### src/rtl/led_matrix_pkg.sv
// Shared types and width helpers for the HUB75 BCM scan driver.
// Also defines where each colour channel sits inside a framebuffer word.
package led_matrix_pkg;

  typedef enum logic [2:0] {
    ST_IDLE,
    ST_SHIFT,
    ST_BLANK,
    ST_LATCH,
    ST_SHOW
  } state_t;

  // Address width for an index range of n entries; never narrower than one bit.
  function automatic int addr_bits(input int n);
    return (n <= 1) ? 1 : $clog2(n);
  endfunction

  // The dwell counter covers both the longest on-time and the blanking gap.
  function automatic int on_bits(input int base_on, input int bpc, input int blank);
    int max_t;
    max_t = base_on << (bpc - 1);
    if (blank > max_t) max_t = blank;
    return $clog2(max_t + 1);
  endfunction

  // Framebuffer word is {green[BPC-1:0], red[BPC-1:0]}.
  function automatic int red_pos(input int plane);
    return plane;
  endfunction

  function automatic int green_pos(input int bpc, input int plane);
    return bpc + plane;
  endfunction

endpackage

### src/rtl/led_matrix_if.sv
// Framebuffer read port, panel pins and run control of the scan driver.
// master = scan driver, slave = framebuffer/panel side.
interface led_matrix_if
  import led_matrix_pkg::*;
#(
  parameter int COLS = 32,
  parameter int ROWS = 16,
  parameter int BPC  = 4
);
  localparam int RW = addr_bits(ROWS);
  localparam int CW = addr_bits(COLS);

  logic                 enable;
  logic                 fb_rd_en;
  logic [RW+CW-1:0]     fb_addr;
  logic [2*BPC-1:0]     fb_data;
  logic                 red;
  logic                 green;
  logic                 step;
  logic                 latch;
  logic                 output_enable;
  logic [RW-1:0]        addr;
  logic                 frame_done;

  modport master (
    input  enable, fb_data,
    output fb_rd_en, fb_addr, red, green, step, latch, output_enable, addr, frame_done
  );

  modport slave (
    output enable, fb_data,
    input  fb_rd_en, fb_addr, red, green, step, latch, output_enable, addr, frame_done
  );

endinterface

### src/rtl/led_shift_clock.sv
// Free-running 2*CLK_DIV phase counter while run is high; produces the panel
// shift clock and the strobes that pace column shifting and latch width.
module led_shift_clock #(
  parameter int CLK_DIV = 4
) (
  input  logic clk,
  input  logic rst,
  input  logic run,
  output logic step,
  output logic low_start,
  output logic low_second,
  output logic low_end,
  output logic period_end
);
  localparam int PW = $clog2(2 * CLK_DIV);

  logic [PW-1:0] phase;

  // NOTE: state registers use non-blocking assignments so every flop samples
  // pre-edge values; blocking here would create order-dependent races.
  always_ff @(posedge clk or posedge rst) begin
    if (rst) begin
      phase <= '0;
    end else if (!run || phase == PW'(2 * CLK_DIV - 1)) begin
      phase <= '0;
    end else begin
      phase <= phase + 1'b1;
    end
  end

  assign step       = run && (phase >= PW'(CLK_DIV));
  assign low_start  = run && (phase == '0);
  assign low_second = run && (phase == PW'(1));
  assign low_end    = run && (phase == PW'(CLK_DIV - 1));
  assign period_end = run && (phase == PW'(2 * CLK_DIV - 1));

endmodule

### src/rtl/led_matrix_scan.sv
// HUB75 red/green scan driver with binary-coded-modulation greyscale:
// shift one bit-plane per row, blank, latch, then light it for BASE_ON << plane.
module led_matrix_scan
  import led_matrix_pkg::*;
#(
  parameter int COLS    = 32,
  parameter int ROWS    = 16,
  parameter int BPC     = 4,
  parameter int CLK_DIV = 4,
  parameter int BASE_ON = 32,
  parameter int BLANK   = 2
) (
  input  logic clk,
  input  logic rst,
  led_matrix_if.master bus
);
  localparam int RW = addr_bits(ROWS);
  localparam int CW = addr_bits(COLS);
  localparam int PW = addr_bits(BPC);
  localparam int OW = on_bits(BASE_ON, BPC, BLANK);

  state_t          state;
  state_t          state_next;
  logic [RW-1:0]   row;
  logic [RW-1:0]   addr_q;
  logic [CW-1:0]   col;
  logic [PW-1:0]   plane;
  logic [OW-1:0]   dwell;
  logic [OW-1:0]   on_time;
  logic            red_q;
  logic            green_q;
  logic            frame_done_q;

  logic            run;
  logic            step_raw;
  logic            low_start;
  logic            low_second;
  logic            low_end;
  logic            period_end;
  logic            last_col;
  logic            last_plane;
  logic            last_row;
  logic            blank_end;
  logic            show_end;
  logic            px_red;
  logic            px_green;
  logic [2*BPC-1:0] red_sh;
  logic [2*BPC-1:0] green_sh;

  assign run = (state == ST_SHIFT) || (state == ST_LATCH);

  led_shift_clock #(.CLK_DIV(CLK_DIV)) u_shift_clock (
    .clk       (clk),
    .rst       (rst),
    .run       (run),
    .step      (step_raw),
    .low_start (low_start),
    .low_second(low_second),
    .low_end   (low_end),
    .period_end(period_end)
  );

  assign on_time    = OW'(BASE_ON) << plane;
  assign last_col   = (col == '0);
  assign last_plane = (plane == PW'(BPC - 1));
  assign last_row   = (row == RW'(ROWS - 1));
  assign blank_end  = (dwell == OW'(BLANK - 1));
  assign show_end   = (dwell == on_time - OW'(1));

  assign red_sh   = bus.fb_data >> red_pos(int'(plane));
  assign green_sh = bus.fb_data >> green_pos(BPC, int'(plane));
  assign px_red   = red_sh[0];
  assign px_green = green_sh[0];

  always_ff @(posedge clk or posedge rst) begin
    if (rst) state <= ST_IDLE;
    else     state <= state_next;
  end

  // NOTE: every signal driven in an always_comb gets a default first, so no
  // path through the case statement can leave it unassigned and infer a latch.
  always_comb begin
    state_next = state;
    case (state)
      ST_IDLE:  if (bus.enable) state_next = ST_SHIFT;
      ST_SHIFT: if (period_end && last_col) state_next = ST_BLANK;
      ST_BLANK: if (blank_end) state_next = ST_LATCH;
      ST_LATCH: if (low_end) state_next = ST_SHOW;
      ST_SHOW:  if (show_end) state_next = (last_plane && !bus.enable) ? ST_IDLE : ST_SHIFT;
      default:  state_next = ST_IDLE;
    endcase
  end

  // Pixel bits are forwarded straight from the read data in the second low
  // cycle so they settle CLK_DIV-1 cycles ahead of the step rise.
  always_comb begin
    bus.fb_rd_en      = 1'b0;
    bus.fb_addr       = '0;
    bus.step          = 1'b0;
    bus.latch         = 1'b0;
    bus.output_enable = 1'b0;
    bus.red           = red_q;
    bus.green         = green_q;
    case (state)
      ST_SHIFT: begin
        bus.fb_rd_en = low_start;
        bus.step     = step_raw;
        if (low_start) bus.fb_addr = {row, col};
        if (low_second) begin
          bus.red   = px_red;
          bus.green = px_green;
        end
      end
      ST_LATCH: bus.latch = 1'b1;
      ST_SHOW:  bus.output_enable = 1'b1;
      default:  ;
    endcase
  end

  assign bus.addr       = addr_q;
  assign bus.frame_done = frame_done_q;

  always_ff @(posedge clk or posedge rst) begin
    if (rst) begin
      row          <= '0;
      plane        <= '0;
      col          <= CW'(COLS - 1);
      dwell        <= '0;
      addr_q       <= '0;
      red_q        <= 1'b0;
      green_q      <= 1'b0;
      frame_done_q <= 1'b0;
    end else begin
      frame_done_q <= (state == ST_SHOW) && show_end && last_plane && last_row;

      if (state_next != state || !(state == ST_BLANK || state == ST_SHOW)) dwell <= '0;
      else dwell <= dwell + 1'b1;

      if (state == ST_SHIFT && period_end) col <= last_col ? CW'(COLS - 1) : col - 1'b1;

      if (state == ST_SHIFT && low_second) begin
        red_q   <= px_red;
        green_q <= px_green;
      end else if (state != ST_SHIFT) begin
        red_q   <= 1'b0;
        green_q <= 1'b0;
      end

      // Row select moves only while the panel is dark.
      if (state == ST_BLANK && dwell == '0) addr_q <= row;
      else if (state == ST_IDLE)            addr_q <= '0;

      if (state == ST_SHOW && show_end) begin
        plane <= last_plane ? '0 : plane + 1'b1;
        if (last_plane) row <= last_row ? '0 : row + 1'b1;
      end
    end
  end

endmodule

### src/flat_wrapper.sv
// flat-port wrapper written by rule: the top's interface ports become plain ports
module led_matrix_scan_flat import led_matrix_pkg::*;
#(
  parameter int COLS    = 32,
  parameter int ROWS    = 16,
  parameter int BPC     = 4,
  parameter int CLK_DIV = 4,
  parameter int BASE_ON = 32,
  parameter int BLANK   = 2
)
  (clk, rst, bus_enable, bus_fb_data, bus_fb_rd_en, bus_fb_addr, bus_red, bus_green, bus_step, bus_latch, bus_output_enable, bus_addr, bus_frame_done);
  led_matrix_if #(.COLS(COLS), .ROWS(ROWS), .BPC(BPC)) bus_i ();
  input  logic clk;
  input  logic rst;
  input wire logic [$bits(bus_i.enable)-1:0] bus_enable;
  input wire logic [$bits(bus_i.fb_data)-1:0] bus_fb_data;
  output wire logic [$bits(bus_i.fb_rd_en)-1:0] bus_fb_rd_en;
  output wire logic [$bits(bus_i.fb_addr)-1:0] bus_fb_addr;
  output wire logic [$bits(bus_i.red)-1:0] bus_red;
  output wire logic [$bits(bus_i.green)-1:0] bus_green;
  output wire logic [$bits(bus_i.step)-1:0] bus_step;
  output wire logic [$bits(bus_i.latch)-1:0] bus_latch;
  output wire logic [$bits(bus_i.output_enable)-1:0] bus_output_enable;
  output wire logic [$bits(bus_i.addr)-1:0] bus_addr;
  output wire logic [$bits(bus_i.frame_done)-1:0] bus_frame_done;
  assign bus_i.enable = bus_enable;
  assign bus_i.fb_data = bus_fb_data;
  assign bus_fb_rd_en = bus_i.fb_rd_en;
  assign bus_fb_addr = bus_i.fb_addr;
  assign bus_red = bus_i.red;
  assign bus_green = bus_i.green;
  assign bus_step = bus_i.step;
  assign bus_latch = bus_i.latch;
  assign bus_output_enable = bus_i.output_enable;
  assign bus_addr = bus_i.addr;
  assign bus_frame_done = bus_i.frame_done;
  led_matrix_scan #(.COLS(COLS), .ROWS(ROWS), .BPC(BPC), .CLK_DIV(CLK_DIV), .BASE_ON(BASE_ON), .BLANK(BLANK)) u_core (.clk(clk), .rst(rst), .bus(bus_i));
endmodule
### config.mk
export PLATFORM = ihp-sg13g2
export DESIGN_NAME = led_matrix_scan_flat
export DESIGN_NICKNAME = d
export VERILOG_FILES = /design/src/rtl/led_matrix_pkg.sv /design/src/rtl/led_matrix_if.sv /design/src/rtl/led_shift_clock.sv /design/src/rtl/led_matrix_scan.sv /design/src/flat_wrapper.sv
export SDC_FILE = /design/constraint.sdc
export NUM_CORES = 1
export LEC_CHECK = 0
export BUFFER_PORTS_ARGS = -buffer_cell sg13g2_buf_2
export CAP_MARGIN = 20
export CORE_ASPECT_RATIO = 1.4
export CORE_MARGIN = 20
export CORE_UTILIZATION = 50
export CTS_CLUSTER_SIZE = 6
export DETAILED_ROUTE_END_ITERATION = 10
export PLACE_DENSITY = 0.73
export SYNTH_ARGS = -nofsm -noshare
export SYNTH_HDL_FRONTEND = slang
export SYNTH_SLANG_ARGS = --single-unit
### constraint.sdc
create_clock -name clk -period 3.05 [get_ports clk]
set_clock_uncertainty 0.15 [all_clocks]
set_input_delay 0.4575 -clock clk [delete_from_list [all_inputs] [get_ports clk]]
set_output_delay 0.4575 -clock clk [all_outputs]
set_load 0.02 [all_outputs]
==> results of run 1 <==
layout make-up:
cell class / instances / area, um2 / area share (%)
sequential: 33 / 1620 / 45.1
multi-input combinational: 135 / 1420 / 39.6
timing repair buffer: 35 / 308 / 8.61
clock buffer: 9 / 131 / 3.65
inverter: 13 / 70.8 / 1.97
clock inverter: 7 / 38.1 / 1.06
through the flow:
| step | utilization [%] | hold slack [ns] |
|---|---|---|
| after floorplan | - | 0.120 |
| after global placement | 56.4 | 0.130 |
| after detailed placement | 56.4 | 0.138 |
| after CTS | 59.2 | 0.149 |
| after global routing | 59.2 | 0.160 |
| final | 59.2 | 0.145 |
routing by layer:
layer	share of wire, %	track usage [%]	vias to the layer above
Metal4	0.63	0	0
Metal1	-	-	736
Metal2	62	15.1	612
Metal5	0	0	-
Metal3	38	7.69	9
worst reg2reg max path, stage by stage, from the launching register on:
cell	delay, ns
dfrbpq_1	0.30
xnor2_1	0.12
a22oi_1	0.15
or4_1	0.16
nand4_1	0.31
nor3_2	0.14
registers in the layout, indices dropped and copies added (netlist names), 2 cells and up:
name and cells:
u_core.u_shift_clock.phase 3, u_core.row 4, u_core.state 3, u_core.dwell 9, u_core.col 5, u_core.plane 2, u_core.bus.addr 4
synthesized netlist by cell type:
cell type / instances
nand2_1: 24
nand3_1: 10
nand4_1: 6
buf_1: 2
or3_2: 1
mux4_1: 2
nand3b_1: 2
nor2_1: 22
and2_1: 8
and4_1: 2
nand2_2: 1
nor4_1: 1
and4_2: 1
nor3_1: 5
xor2_1: 7
mux2_1: 4
nor2b_1: 1
inv_1: 13
a22oi_1: 2
xnor2_1: 14
buf_8: 1
nor3_2: 2
or2_1: 3
nand2b_1: 2
dfrbpq_1: 33
a21oi_1: 6
or4_1: 1
o21ai_1: 8
cells by family (layout without fill, tap and decap cells):
family | after synthesis | after routing | share of synthesized area [%]
AND/OR/NAND/NOR | 92 | 92 | 26.0
XOR/XNOR | 21 | 21 | 9.69
AO/OA/AOI/OAI | 16 | 16 | 4.73
flip-flops | 33 | 33 | 51.4
multiplexers | 6 | 6 | 4.73
buffers and inverters | 16 | 64 | 3.46
cells in the final DEF, fill, tap and decap left out:
| cell type | n |
|---|---|
| or4_1 | 1 |
| buf_2 | 30 |
| inv_1 | 20 |
| nand2b_1 | 2 |
| dfrbpq_1 | 33 |
| nor2_1 | 22 |
| a22oi_1 | 2 |
| o21ai_1 | 8 |
| nand4_1 | 6 |
| and4_1 | 2 |
| or3_2 | 1 |
| and2_1 | 8 |
| nor2b_1 | 1 |
| buf_1 | 5 |
| a21oi_1 | 6 |
| nand3_1 | 10 |
| nor3_1 | 5 |
| mux4_1 | 2 |
| nor4_1 | 1 |
| xnor2_1 | 14 |
| nand2_1 | 24 |
| nand3b_1 | 2 |
| nand2_2 | 1 |
| nor3_2 | 2 |
| xor2_1 | 7 |
| and4_2 | 1 |
| mux2_1 | 4 |
| or2_1 | 3 |
| buf_4 | 9 |
power by group:
part	total, mW	internal (mW)	switching, mW
clock network	0.220	0.115	0.105
registers	0.578	0.577	0.000398
logic	0.0158	0.00693	0.00886
total	0.814	0.699	0.114
worst max-delay path by stage:
stage / endpoint / cells after the start
finish: bus_fb_addr[5] / 7
global route: bus_fb_addr[5] / 7
CTS: bus_fb_addr[5] / 7
detailed placement: bus_fb_addr[5] / 7
global placement: bus_fb_addr[6] / 7
floorplan: bus_fb_addr[5] / 7
==> impl_metrics.csv, run 1 <==
group,metric,value,unit
finish,nets,238,
setup_path,crit_family,"simple AND/OR/NAND/NOR gates",
setup_path,path_cells,"inv_1, nand2_1, nor2_1, nand3b_1, inv_1, and2_1, buf_2",
setup_path,reg2regPathDepth,5,
power,vdd_drop_max,2.90,mV
grt,first_global_vias,1396,
finish,antenna_cells,0,
grt,globalRouteOverflowTotal,0,
cts,numClockSinks,33,
timing,clock.fmax,0.505,GHz
grt,antenna_found_initial,0,
setup_path,path_class,"register to output port",
power,finalPower,814,uW
timing,worstMarginPinSlew,0.343,ns
setup_path,end_kind,"output port",
detailed_routing,drt_wl_total,5200,um
synth,synth_seq_area_share,51.4,%
synth,synth-seq-cells,33,
setup_path,cp-startpoint,"u_core.state[2]$_DFF_PP0_",
place,place_hpwl,4010,um
synth,yosysWarnings,1,
detailed_routing,metal3_length,1960,um
detailed_routing,drc,0,
detailed_routing,vias,1357,
timing,layout_setup_ws,1.07,ns
place,placedCellCount,216,
floorplanning,n_tap_cell,0,
floorplanning,start_util,51.9,%
floorplanning,io_pins,31,
power,power_density,227,nW/um2
detailed_routing,antenna_left,0,
floorplanning,die-area,14300,um2
synth,netlist_area,3140,um2
synth,avgSynthCellArea,17.1,um2
place,gp_congestion,0.483,
grt,grt_pass1_wl,8400,um
worst_hold_path,hp-class,"register to register",
timing,period_needed,1.98,ns
cts,holdBufCountCts,0,
synth,synth.top_cells.by_area,"dfrbpq_1, xnor2_1, nand2_1",
floorplanning,rows,24,
finish,design_area,3580,um2
floorplanning,die-width,107,um
synth,synth_top_area_share,51.4,%
place,place_area,3410,um2
cts,cts_resized,0,
setup_path,crit_path_start_kind,"register",
grt,grtUsageTotal,5.49,%
detailed_routing,wl_metal2,3210,um
cts,tritoncts,"built",
finish,fillCellCount,337,
timing,drv_fanout,0,
floorplanning,core,6050,um2
cts,htreeDepth,3,
synth,synth_top_area_cell,"dfrbpq_1",
timing,rsz0062_at_grt,"false",
setup_path,crit_required,2.44,ns
setup_path,reg2reg_slack,1.59,ns
timing,hold_violations,0,
cts,clock_latency,0.22,ns
detailed_routing,drt_iter0_markers,49,
cts,root_buffer,"buf_4",
setup_path,reg2reg_from,"u_core.plane[0]$_DFFE_PP0P_",
floorplanning,die_h,134,um
synth,netlist_instances,184,
timing,setup_viol,0,
detailed_routing,via_per_inst,5.85,
cts,cts_max_path_buffers,2,
worst_hold_path,hold_depth,2,
cts,clkTransAtPathRegs,0.04,ns
timing,slew_viol_final,0,
detailed_routing,first_pass_iters,4,
synth,synth_cell_types,28,
setup_path,critPathMaxFanout,7,
timing,relSlewSlack,86.3,%
finish,syn_to_final_growth,14.0,%
detailed_routing,wl_metal4,33,um
timing,fin_setup_tns,0,ns
run,drv_cap,0,
setup_path,cpPeakStageDelay,0.27,ns
run_status,status,"finished, final reports clean",
setup_path,crit_top_cell,"inv_1",
worst_hold_path,min_to,"u_core.bus.addr[2]$_DFFE_PP0P_",
place,numPortBuffers,30,
setup_path,r2r-end,"u_core.dwell[8]$_DFF_PP0_",
worst_hold_path,hold_start,"u_core.bus.addr[2]$_DFFE_PP0P_",
detailed_routing,wire_per_inst,22.4,um
cts,postCtsSetupBuffers,0,
cts,cts_buffers,9,
setup_path,cp.arrival,1.37,ns
power,p_leak,168,nW
grt,grt_max_degree,9,
synth,synth_fp_nets,195,
place,place_worst_setup_slack,1.30,ns
timing,fin_crit_sh,64.9,%
setup_path,cpMaxStageDelayCell,"nand3b_1",
finish,final_layout_size_suffix_gt1_share,19.0,%
setup_path,crit_buf_inv,3,
finish,finalNonFillerCells,232,
Note: power is estimated with default switching activity, not from simulation.
==> run 2: changes to the inputs <==
--- a/config.mk
+++ b/config.mk
@@ -12,7 +12,7 @@
 export CORE_UTILIZATION = 50
 export CTS_CLUSTER_SIZE = 6
 export DETAILED_ROUTE_END_ITERATION = 10
-export PLACE_DENSITY = 0.73
+export PLACE_DENSITY = 0.76
 export SYNTH_ARGS = -nofsm -noshare
 export SYNTH_HDL_FRONTEND = slang
 export SYNTH_SLANG_ARGS = --single-unit
==> constraint.sdc (replaced) <==
create_clock -name clk -period 1.7 [get_ports clk]
set_clock_uncertainty 0.15 [all_clocks]
set_input_delay 0.255 -clock clk [delete_from_list [all_inputs] [get_ports clk]]
set_output_delay 0.255 -clock clk [all_outputs]
set_load 0.02 [all_outputs]
==> impl_metrics.csv, run 2 (synthesis gave the netlist of run 1 again) <==
group,metric,value,unit
setup_path,crit_required,1.29,ns
finish,reg_top3,"u_core.dwell x9, u_core.col x5",
timing,slew_viol_final,0,
timing,fin_setup_tns,0,ns
finish,final_layout_size_suffix_gt1_share,20.2,%
setup_path,crit_family,"simple AND/OR/NAND/NOR gates",
place,place_hpwl,3970,um
finish,final_common_cell,"dfrbpq_1",
timing,setup_viol,0,
setup_path,cpPeakStageDelay,0.23,ns
floorplanning,n_tap_cell,0,
worst_hold_path,hold_depth,3,
finish,finalNonFillerCells,233,
detailed_routing,drc,0,
timing,worstMarginPinSlew,0.296,ns
timing,rsz0062_at_grt,"false",
timing,period_needed,1.58,ns
cts,tritoncts,"built",
floorplanning,start_util,51.9,%
timing,hold_violations,0,
power,vdd_drop_max,2.34,mV
floorplanning,die-area,14300,um2
grt,grtUsageTotal,5.42,%
setup_path,cp.arrival,1.18,ns
detailed_routing,drt_iter0_markers,83,
detailed_routing,first_pass_iters,4,
cts,htreeDepth,3,
setup_path,reg2reg_from,"u_core.plane[0]$_DFFE_PP0P_",
worst_hold_path,hp-class,"primary input to register",
cts,numClockSinks,33,
power,power_density,405,nW/um2
cts,root_buffer,"buf_4",
timing,drv_fanout,0,
detailed_routing,drt_wl_total,5120,um
power,finalPower,1.46,mW
floorplanning,die-width,107,um
setup_path,reg2reg_slack,0.30,ns
timing,fin_crit_sh,93.1,%
place,placedCellCount,217,
grt,grt_pass1_wl,8140,um
setup_path,critPathMaxFanout,7,
setup_path,crit_path_start_kind,"register",
timing,hold_ws,0.0978,ns
floorplanning,core,6050,um2
worst_hold_path,min_to,"u_core.state[0]$_DFF_PP0_",
place,gp_congestion,0.483,
place,numPortBuffers,30,
timing,clock.fmax,0.632,GHz
detailed_routing,via_per_inst,5.85,
finish,syn_to_final_growth,14.5,%
finish,nets,239,
setup_path,path_cells,"nor2b_1, nand2b_2, or2_1, mux2_1, buf_2",
cts,cts_buffers,9,
cts,clkTransAtPathRegs,0.04,ns
cts,holdBufCountCts,0,
power,p_leak,168,nW
detailed_routing,antenna_left,0,
grt,grt_max_degree,9,
cts,clock_latency,0.23,ns
floorplanning,rows,24,
finish,regMostFlops,"u_core.dwell",
setup_path,crit_buf_inv,1,
cts,cts_max_path_buffers,2,
timing,relSlewSlack,88.2,%
finish,mostFrequentLayoutCells,"dfrbpq_1, buf_2, nand2_1, nor2_1, inv_1",
detailed_routing,vias,1363,
grt,globalRouteOverflowTotal,0,
setup_path,cp_num_cells,5,
grt,antenna_found_initial,0,
setup_path,end_kind,"output port",
finish,largest_reg_flops,9,
run,drv_cap,0,
grt,first_global_vias,1330,
cts,cts_resized,0,
setup_path,r2r-end,"u_core.dwell[8]$_DFF_PP0_",
finish,antenna_cells,0,
setup_path,path_class,"register to output port",
run_status,status,"finished, final reports clean",
floorplanning,io_pins,31,
setup_path,reg2regPathDepth,5,
detailed_routing,wire_per_inst,22.0,um
floorplanning,die_h,134,um
worst_hold_path,hold_start,"bus_enable",
cts,postCtsSetupBuffers,0,
setup_path,cpMaxStageDelayCell,"dfrbpq_1",
==> run 2: final cells by class <==
class	instances	area (um2)
multi-input cells	135	1430
clock buffers	9	131
repair buffers	36	318
fillers	332	2450
clock inverters	7	38.1
flip-flops and latches	33	1620
inverters	13	70.8
==> run 2: how the worst max path moves through the flow <==
stage	startpoint	to	slack, ns
after floorplan	u_core.state[2]$_DFF_PP0_	bus_fb_addr[5]	0.39
after global placement	u_core.state[2]$_DFF_PP0_	bus_fb_addr[8]	0.33
after detailed placement	u_core.state[2]$_DFF_PP0_	bus_fb_addr[1]	0.31
after CTS	u_core.state[2]$_DFF_PP0_	bus_fb_addr[1]	0.06
after global routing	u_core.state[2]$_DFF_PP0_	bus_fb_addr[5]	0.004
final	u_core.state[0]$_DFF_PP0_	bus_green	0.12
==> run 2: where the power goes <==
| group | internal (mW) | switching [mW] |
|---|---|---|
| clock | 0.206 | 0.188 |
| sequential | 1.04 | 0.000848 |
| combinational | 0.0121 | 0.0153 |
| total | 1.25 | 0.205 |
==> run 2: stage by stage <==
| step | area, um2 | worst slack (ns) | util [%] |
|---|---|---|---|
| 3_3_place_gp | 3420 | 0.327 | 56.5 |
| 5_1_grt | 3600 | 0.00385 | 59.5 |
| 4_1_cts | 3590 | 0.0560 | 59.3 |
| 3_5_place_dp | 3420 | 0.311 | 56.5 |
| 6_report | 3600 | 0.117 | 59.5 |
| 2_1_floorplan | 3140 | 0.386 | - |
==> run 2: layer usage <==
layer | track usage (%) | vias to the layer above | wire length [um]
Metal1 | - | 736 | -
Metal2 | 15.2 | 603 | 3070
Metal3 | 7.37 | 24 | 1950
Metal4 | 0 | 0 | 104
Metal5 | 0 | - | 0
==> run 2: worst register-to-register path: cells and delay by family, from the launching register on <==
family	cells	stage delay [ns]
AOI/OAI and AO/OA	1	0.15
xor gates and xnor gates	1	0.12
DFF	1	0.29
and+or+nand+nor	3	0.57
